==> config.mk <==
export PLATFORM = ihp-sg13g2
export DESIGN_NAME = keypad_scanner
export DESIGN_NICKNAME = d
export VERILOG_FILES = /design/src/rtl/keypad_scanner.sv
export SDC_FILE = /design/constraint.sdc
export NUM_CORES = 1
export LEC_CHECK = 0
export BUFFER_PORTS_ARGS = -buffer_cell sg13g2_buf_2
export CORE_ASPECT_RATIO = 0.6
export CORE_UTILIZATION = 40
export DETAILED_ROUTE_END_ITERATION = 6
export GPL_TIMING_DRIVEN = 0
export PLACE_DENSITY = 0.66
export SLEW_MARGIN = 10
export SYNTH_ARGS = -nofsm -noshare
export SYNTH_HDL_FRONTEND = slang
export SYNTH_SLANG_ARGS = --single-unit
==> constraint.sdc <==
create_clock -name clk -period 3.7 [get_ports clk]
set_input_delay 0 -clock clk [delete_from_list [all_inputs] [get_ports clk]]
set_output_delay 0 -clock clk [all_outputs]
set_load 0.005 [all_outputs]
==> src/rtl/keypad_scanner.sv <==
// 4x4 matrix keypad scanner: column drive, row sampling, whole-scan debounce.
// Optional build macro KEYPAD_GHOST_REJECT_EN discards snapshots with 3+ pressed keys.
module keypad_scanner #(
  parameter int SETTLE_CYCLES  = 1000,
  parameter int DEBOUNCE_SCANS = 4
) (
  input  logic        clk,
  input  logic        reset_n,
  input  logic [3:0]  rows_n,
  output logic [3:0]  cols_n,
  output logic [15:0] buttons,
  output logic        changed
);

  localparam int SW = $clog2(SETTLE_CYCLES);
  localparam int CW = $clog2(DEBOUNCE_SCANS + 1);
  localparam logic [SW-1:0] SETTLE_LAST = SW'(SETTLE_CYCLES - 1);
  localparam logic [CW-1:0] STABLE_MAX  = CW'(DEBOUNCE_SCANS - 1);

  typedef enum logic [1:0] {
    DRIVE,
    SAMPLE,
    COMPARE
  } state_t;

  state_t        state;
  logic [SW-1:0] settle_cnt;
  logic [1:0]    col;
  logic [3:0]    row_meta;
  logic [3:0]    row_sync;
  logic [15:0]   snapshot;
  logic [15:0]   prev_snapshot;
  logic [CW-1:0] stable_cnt;
  logic [CW-1:0] ns;
  logic          match;
  logic          ghost;

`ifdef KEYPAD_GHOST_REJECT_EN
  function automatic logic [4:0] count_zeros(input logic [15:0] v);
    logic [4:0] n;
    n = '0;
    for (int i = 0; i < 16; i++) n = n + {4'b0, ~v[i]};
    return n;
  endfunction

  // Three or more closed switches can alias a phantom key through the matrix.
  assign ghost = (count_zeros(snapshot) >= 5'd3);
`else
  assign ghost = 1'b0;
`endif

  // Next stable count, saturating so a long hold never wraps back to zero.
  always_comb begin
    ns    = '0;
    match = (snapshot == prev_snapshot) && !ghost;
    if (match)
      ns = (stable_cnt == STABLE_MAX) ? STABLE_MAX : stable_cnt + 1'b1;
  end

  // NOTE: every register here uses <= so all reads see pre-edge values, which
  // keeps the synchroniser two stages deep and the FSM free of ordering races.
  always_ff @(posedge clk) begin
    if (!reset_n) begin
      state         <= DRIVE;
      settle_cnt    <= '0;
      col           <= 2'd0;
      cols_n        <= 4'b1110;
      row_meta      <= 4'hF;
      row_sync      <= 4'hF;
      snapshot      <= 16'hFFFF;
      prev_snapshot <= 16'hFFFF;
      stable_cnt    <= '0;
      buttons       <= 16'hFFFF;
      changed       <= 1'b0;
    end else begin
      row_meta <= rows_n;
      row_sync <= row_meta;
      changed  <= 1'b0;

      case (state)
        DRIVE: begin
          if (settle_cnt == SETTLE_LAST) begin
            settle_cnt <= '0;
            state      <= SAMPLE;
          end else begin
            settle_cnt <= settle_cnt + 1'b1;
          end
        end

        SAMPLE: begin
          for (int r = 0; r < 4; r++)
            snapshot[4*r + int'(col)] <= row_sync[r];
          if (col != 2'd3) begin
            col    <= col + 2'd1;
            cols_n <= {cols_n[2:0], cols_n[3]};
            state  <= DRIVE;
          end else begin
            state <= COMPARE;
          end
        end

        COMPARE: begin
          stable_cnt    <= ns;
          prev_snapshot <= snapshot;
          if (!ghost && ns == STABLE_MAX && snapshot != buttons) begin
            buttons <= snapshot;
            changed <= 1'b1;
          end
          col    <= 2'd0;
          cols_n <= 4'b1110;
          state  <= DRIVE;
        end

        default: state <= DRIVE;
      endcase
    end
  end

endmodule

==> flow_summary.ini, run 1 <==
[placement]
gp_congestion = 0.464
io_buffers = 25
hpwl_um = 9880

[setup_path]
crit_start = snapshot[15]$_SDFFE_PN1P_
r2r-start = snapshot[15]$_SDFFE_PN1P_
arrival_ps = 2380
slowest_delay_ps = 560
end_kind = flop
critical_path.most_common_cell = nor4_2
path_max_fanout = 8
cp-start-kind = flop
cp.required_ps = 3880
path_cells = xor2_1 > nor4_2 > nand4_1 > nor4_2 > buf_8 > buf_1 > mux2_1
cp_slowest_cell = nor4_2
critPathKind = reg -> reg

[sta]
setup_violations = 0
timing.fmax_mhz = 454
final.min_clock_period_ps = 2200
max-slew-margin-rel_pct = 75.0
fanout_violations = 1
finClkSkew_ps = 6.70
finalCritPeriodShare_pct = 59.6
report.final.hold_viol_count = 0
tightest_slew_ps = 627
rsz0062_at_grt = no
slew_viol_final = 0
tns_ps = 0

[floorplan]
placementRows = 26
ios = 27
core-area_mm2 = 0.0166
dieArea_mm2 = 0.0278
taps = 0
fp.dieW_um = 204
die_h_um = 136
initial_core_util_pct = 41.4

[routing]
metal4_length_um = 81
vias = 2801
postRouteAntennaNets = 0
drc = 0
metal2_length_um = 6260
drtPass1Iterations = 4
route.metal3.wl_um = 6500
wl_per_cell_um = 24.8
drtIter0Drc = 69
vias_per_cell = 5.40
routed_wl_um = 12900

[grt]
grt_pass1_wl_um = 20300
grt_pass1_vias = 3034
grt_usage_pct = 6.73
grt_antenna_before_repair = 0
grt_max_degree = 17
overflow = 0

[yosys]
syn_inst = 378
yosysSeqAreaShare_pct = 55.7
synth-seq-cells = 78
yosys_warnings = 1
synth_top_area_share_pct = 55.7
synth_cell_types = 25
synth_top_flop_cell = dfrbpq_1
netlist_area_mm2 = 0.00685
yosysTopAreaCell = dfrbpq_1
synth_area_leaders = dfrbpq_1 56%, nand2_1 8.3%, nand2b_1 6.1%
synth_common_cells = 78 x dfrbpq_1, 78 x nand2_1, 46 x nand2b_1
avgSynthCellArea_um2 = 18.1

[clocking]
cts_tree = built
clk_latency_ps = 300
cts_setup_buffers = 0
cts_buffers = 17
cts_hold_buf = 5
clk_pin_slew_worst_paths_ps = 30
clk_path_buf_depth = 2
cts.repair.resized = 0
htreeDepth = 4
cts_num_sinks = 78
cts_root_buf = buf_8

[pwr]
seqPwrFrac_pct = 52.5
power_switching_mw = 0.306
power_density_mw_per_mm2 = 236
power.share.clock_pct = 45.8
netSwitchingFraction_pct = 15.1
p_comb_share_pct = 1.7
ir_worst_vdd_v = 0.00328
p_leak_nw = 554
p_int_mw = 1.72

[run_status]
violations = fanout limit
outcome = complete, but fails checks

[cells_and_area]
utilization_pct = 51.9
syn2layout_area_growth_pct = 25.3
nets = 525
antenna_cells = 0
drive_gt1_share_pct = 10.6

[min_path]
worstHoldStart = rows_n[1]
hp-class = in -> reg

[job]
max-cap-violations = 0
==> flip-flops by register name, summed over array words and instances, names as in the netlist <==
signal	count
row_sync	4
state	2
changed	1
buttons	16
stable_cnt	3
prev_snapshot	16
cols_n	4
col	2
row_meta	4
snapshot	16
settle_cnt	10
==> cell type report <==
class | count | area (µm²)
buffer | 16 | 132
clock buffer | 17 | 749
clock inverter | 2 | 10.9
fill | 923 | 7970
inverter | 2 | 10.9
multi-input combinational | 281 | 2880
sequential | 78 | 3820
tie | 78 | 566
timing repair buffer | 45 | 417
==> layout by cell type, fill, tap and decap left out, types with 9 or more instances in the layout <==
master	instances
nand2_1	78
dfrbpq_1	78
tiehi	78
nand2b_1	46
nand3_1	35
buf_1	30
buf_2	25
xor2_1	22
xnor2_1	20
nor2_1	16
buf_16	16
nand4_1	12
mux2_1	9
and2_1	9
==> path summary, 6_finish.rpt <==
check                            endpoint  slack [ps]  cells after the start
setup / recovery  buttons[3]$_SDFFE_PN1P_        1500                      7
hold / removal     row_meta[1]$_SDFF_PN1_         230                      3
setup reg to reg  buttons[3]$_SDFFE_PN1P_        1500                      7
hold reg to reg    row_sync[1]$_SDFF_PN1_         270                      1
==> cell families (layout without fill, tap and decap cells) <==
logic type	after synthesis	after routing	synth area share [%]
flops	78	78	55.7
simple gates	212	212	27.2
mux	16	16	4.42
buf+inv	18	82	2.09
xor+xnor	42	42	8.89
compound gates	11	11	1.56
other cells	1	78	0.106
==> power by group through the flow <==
stage | Sequential (mW) | Clock, mW | Combinational (mW)
finish | 1.06 | 0.928 | 0.0343
global route | 1.06 | 0.979 | 0.0387
CTS | 1.06 | 0.942 | 0.0330
detailed placement | 1.07 | 0 | 0.0295
global placement | 1.07 | 0 | 0.0270
floorplan | 1.07 | 0 | 0.0205
==> worst max-delay path, delay by kind of cell (launching register included) <==
kind                   cells  cell delay [ps]
multiplexers               1              220
flip-flops                 1              240
XOR/XNOR                   1              130
AND/OR/NAND/NOR            3             1050
buffers and inverters      2              440
==> metrics by stage <==
| stage | instance area [µm²] | std cells | worst slack, ps | power [mW] | hold WS [ps] |
|---|---|---|---|---|---|
| 2_1_floorplan | 7410 | 455 | 2210 | 1.09 | 96.8 |
| 3_3_place_gp | 7640 | 480 | 1740 | 1.10 | 165 |
| 3_5_place_dp | 7750 | 495 | 1480 | 1.10 | 165 |
| 4_1_cts | 8590 | 519 | 1480 | 2.04 | 223 |
| 5_1_grt | 8590 | 519 | 1290 | 2.08 | 214 |
| 6_report | 8590 | 519 | 1500 | 2.03 | 229 |
==> routing by layer <==
metal / share of wire [%] / track usage [%]
Metal4: 0.63 / 0
Metal2: 49 / 15.3
Metal5: 0.18 / 0
Metal3: 51 / 12.0
No activity file was read; power rests on OpenSTA's default activity.
==> inputs of run 2 (changes only) <==
clock period = 2.1 ns   (was 3.7 ns; I/O delays follow)
==> run 2 against run 1 <==
  * The flow still finishes with violations (fanout limit)
  * Cell count is 0.19% higher
  * Clock-buffer cell count stayed put
  * Core utilization hardly changed
  * Non-clock buffer count is 1 higher
  * Sequential share of layout area hardly changed
  * Worst setup slack worse by 1200 ps
  * Total power is 76% higher
  * Combinational power is 76% higher
  * Largest cell class unchanged
==> flow_summary.ini, run 2 (synthesis results as in run 1) <==
[run_status]
outcome = complete, but fails checks
violations = fanout limit

[setup_path]
critPathKind = reg -> reg
end_kind = flop
reg2regPathDepth = 7
r2r_slack_ps = 300
cp-start-kind = flop
cp.required_ps = 2280
reg2reg_to = buttons[3]$_SDFFE_PN1P_
path_max_fanout = 8
r2r-start = snapshot[15]$_SDFFE_PN1P_
arrival_ps = 1980

[grt]
metal2_usage_pct = 15.3
grt_usage_pct = 6.73
use_metal3_pct = 12.0
metal4_usage_pct = 0
overflow = 0
grt_max_degree = 17
grt_pass1_wl_um = 20300
grt_pass1_vias = 3034
grt_most_used_layer = Metal2
grt_antenna_before_repair = 0

[placement]
gp_congestion = 0.464
dp_slack_ps = -122
placed_area_mm2 = 0.00775
place_inst = 495
io_buffers = 25
hpwl_um = 9880

[pwr]
ir_worst_vdd_v = 0.00577
power_density_mw_per_mm2 = 415
total_power_mw = 3.57
p_leak_nw = 554

[sta]
finClkSkew_ps = 6.63
report.final.hold_viol_count = 0
timing.fmax_mhz = 555
finalCritPeriodShare_pct = 85.8
timing.hold.ws_ps = 230
tightest_slew_ps = 364
fanout_violations = 1
slew_viol_final = 0
rsz0062_at_grt = no
tns_ps = 0
worst_slack_ps = 298
max-slew-margin-rel_pct = 85.5
final.min_clock_period_ps = 1800
setup_violations = 0

[min_path]
worstHoldStart = rows_n[1]
min_to = row_meta[1]$_SDFF_PN1_
hp-class = in -> reg
hold_path_depth = 3

[clocking]
cts_tree = built
clk_path_buf_depth = 2
cts_num_sinks = 78
cts_buffers = 17
clk_latency_ps = 300
htreeDepth = 4
cts_root_buf = buf_8
clk_pin_slew_worst_paths_ps = 30

[routing]
wl_per_cell_um = 24.7
routed_wl_um = 12800
drc = 0
postRouteAntennaNets = 0
vias_per_cell = 5.35
vias = 2780
drtIter0Drc = 81
drtPass1Iterations = 4

[cells_and_area]
nets = 526
mostFrequentLayoutCells = 78 x nand2_1, 78 x dfrbpq_1, 78 x tiehi
design_area_mm2 = 0.00860
antenna_cells = 0
multiInputGateArea_mm2 = 0.00288
fin_cells = 520
drive_gt1_share_pct = 10.6
reg.largest.list = buttons: 16 flops, prev_snapshot: 16 flops, snapshot: 16 flops
register_area_mm2 = 0.00382
utilization_pct = 51.9
fill_cells = 920
syn2layout_area_growth_pct = 25.4

[job]
max-cap-violations = 0

[floorplan]
fp.dieW_um = 204
ios = 27
initial_core_util_pct = 41.4
taps = 0
placementRows = 26
core-area_mm2 = 0.0166
die_h_um = 136
dieArea_mm2 = 0.0278
[run 2: layout make-up]
class	count	share of cell area, %
Multi-Input combinational cell	281	33.5
Buffer	16	1.54
Clock buffer	17	8.71
Clock inverter	2	0.127
Inverter	2	0.127
Sequential cell	78	44.4
Timing Repair Buffer	46	4.94
Tie cell	78	6.58
[run 2: power by group]
group          total [mW]  switching [mW]  internal [mW]
clock                1.64           0.493           1.14
combinational      0.0603          0.0413         0.0190
sequential           1.87         0.00470           1.87
[run 2: worst max-delay path by stage]
stage | startpoint | endpoint | slack [ps] | depth (start not counted)
2_1_floorplan | snapshot[11]$_SDFFE_PN1P_ | buttons[0]$_SDFFE_PN1P_ | 610 | 6
3_3_place_gp | snapshot[15]$_SDFFE_PN1P_ | buttons[15]$_SDFFE_PN1P_ | 140 | 6
3_5_place_dp | snapshot[15]$_SDFFE_PN1P_ | buttons[3]$_SDFFE_PN1P_ | -120 | 7
4_1_cts | snapshot[15]$_SDFFE_PN1P_ | buttons[3]$_SDFFE_PN1P_ | 300 | 7
5_1_grt | snapshot[15]$_SDFFE_PN1P_ | buttons[2]$_SDFFE_PN1P_ | 160 | 7
6_report | snapshot[15]$_SDFFE_PN1P_ | buttons[3]$_SDFFE_PN1P_ | 300 | 7
[run 2: repair_timing]
item | CTS | global route
hold buffers | 5 | 0
gates resized for setup | 0 | 0
setup buffers | 1 | 0
endpoints found under the hold margin | 6 | 0
endpoints found under the setup margin | 8 | 0
[run 2: routing by layer]
metal | wire, µm | up-vias
Metal5 | 0 | -
Metal4 | 56 | 0
Metal3 | 6530 | 16
Metal2 | 6240 | 1247
Metal1 | - | 1517
[run 2: critical path, stage by stage, from the launching register on]
cell and delay [ps]:
dfrbpq_1 240, xor2_1 130, nor4_2 260, nand4_1 230, nor4_2 240, buf_8 130
buf_1 220, mux2_1 220
==> inputs of run 3 (changes only) <==
CAP_MARGIN = 0   (was not set)
RECOVER_POWER = 100   (was not set)
==> run 3 against run 2 <==
  * The flow still finishes with violations (fanout limit)
  * Combinational power about the same
  * Total power about the same
  * Clock-buffer cell count unchanged
  * Cell area decreased by 0.63%
  * Global-route usage unchanged
  * Clock skew about the same
  * Largest cell class unchanged
==> flow_summary.ini, run 3 (synthesis results as in run 1) <==
[run_status]
outcome = complete, but fails checks
violations = fanout limit

[pwr]
p_leak_nw = 554
p_int_mw = 3.03
seqPwrFrac_pct = 52.5
ir_worst_vdd_v = 0.00577
netSwitchingFraction_pct = 15.1
p_comb_share_pct = 1.7
power_switching_mw = 0.541
power.share.clock_pct = 45.9
power_density_mw_per_mm2 = 418

[sta]
max-slew-margin-rel_pct = 85.5
slew_viol_final = 0
timing.fmax_mhz = 550
finClkSkew_ps = 6.61
final.min_clock_period_ps = 1820
timing.hold.ws_ps = 229
report.final.hold_viol_count = 0
rsz0062_at_grt = no
fanout_violations = 1
setup_violations = 0
finalCritPeriodShare_pct = 86.6
tightest_slew_ps = 364

[setup_path]
critPathKind = reg -> reg
path_max_fanout = 8
cp-start-kind = flop
arrival_ps = 2000
cp.required_ps = 2280
slowest_delay_ps = 270
crit_family = simple AND/OR/NAND/NOR gates
cp_slowest_cell = nor4_2
end_kind = flop
path_cells = xor2_1 > nor4_2 > nand4_1 > nor4_2 > buf_1 > buf_1 > mux2_1
critPathBufInv = 2

[floorplan]
die_h_um = 136
dieArea_mm2 = 0.0278
ios = 27
core-area_mm2 = 0.0166
fp.dieW_um = 204
initial_core_util_pct = 41.4
placementRows = 26
taps = 0

[routing]
wl_per_cell_um = 24.6
drc = 0
metal4_length_um = 81
vias_per_cell = 5.39
highest_layer = Metal4
routed_wl_um = 12800
drtPass1Iterations = 4
route.metal3.wl_um = 6550
metal2_length_um = 6170
vias = 2802
postRouteAntennaNets = 0
drtIter0Drc = 72

[grt]
grt_usage_pct = 6.73
overflow = 0
grt_pass1_vias = 3034
grt_max_degree = 17
grt_antenna_before_repair = 0
grt_pass1_wl_um = 20300

[clocking]
htreeDepth = 4
cts_root_buf = buf_8
cts.repair.resized = 0
clk_latency_ps = 300
cts_buffers = 17
clk_path_buf_depth = 2
clk_pin_slew_worst_paths_ps = 30
cts_num_sinks = 78
cts_tree = built

[cells_and_area]
syn2layout_area_growth_pct = 24.6
reg.largest.list = buttons: 16 flops, prev_snapshot: 16 flops, snapshot: 16 flops
nets = 526
antenna_cells = 0
utilization_pct = 51.6
mostFrequentLayoutCells = 78 x nand2_1, 78 x dfrbpq_1, 78 x tiehi
drive_gt1_share_pct = 6.35
fin_cells = 520

[job]
max-cap-violations = 0

[placement]
place_inst = 495
gp_congestion = 0.464
io_buffers = 25
hpwl_um = 9880

[min_path]
hp-class = in -> reg
## run 3: cell count changes in the layout (fill, tap and decap cells not counted)
cell | before | now
buf_1 | 31 | 53
buf_2 | 25 | 4
buf_8 | 2 | 1
## run 3: what timing repair did
action                                  CTS  global route
endpoints found under the setup margin    8             0
setup buffers                             1             0
hold buffers                              5             0
hold endpoints to repair                  6             0
## run 3: per-layer routing
metal   GRT usage, %  up-vias
Metal1             -     1518
Metal2          15.3     1258
Metal3          12.0       26
Metal4             0        0
Metal5             0        -
## run 3: final timing paths
kind,startpoint,end,slack (ps),cells after the start
max,snapshot[15]$_SDFFE_PN1P_,buttons[3]$_SDFFE_PN1P_,280,7
max reg2reg,snapshot[15]$_SDFFE_PN1P_,buttons[3]$_SDFFE_PN1P_,280,7
min,rows_n[1],row_meta[1]$_SDFF_PN1_,230,3
min reg2reg,row_meta[1]$_SDFF_PN1_,row_sync[1]$_SDFF_PN1_,270,1
## run 3: stage by stage
step / setup slack [ps] / instance area, µm² / total power, mW / setup TNS [ps]
after global routing: 133 / 8540 / 3.67 / 0
after global placement: 141 / 7640 / 1.94 / 0
after detailed placement: -122 / 7750 / 1.94 / -842
after CTS: 304 / 8600 / 3.59 / 0
final: 282 / 8540 / 3.57 / 0
after floorplan: 612 / 7410 / 1.92 / 0
## run 3: cell type report
type                            instances  area [µm²]
Tie cell                               78         566
Inverter                                2        10.9
Sequential cell                        78        3820
Multi-Input combinational cell        281        2880
Timing Repair Buffer                   46         386
Clock buffer                           17         749
Fill cell                             932        8010
Buffer                                 16         116
Clock inverter                          2        10.9
## run 3: power groups by stage
stage	Clock, mW	Sequential (mW)	Combinational, mW
after floorplan	0	1.89	0.0362
after global placement	0	1.89	0.0476
after detailed placement	0	1.89	0.0519
after CTS	1.66	1.87	0.0581
after global routing	1.72	1.87	0.0682
final	1.64	1.87	0.0605
## run 3: tightest hold or removal path, delay by kind of cell
family / cells / cell delay (ps)
buffers and inverters: 2 / 410
and+or+nand+nor: 1 / 60
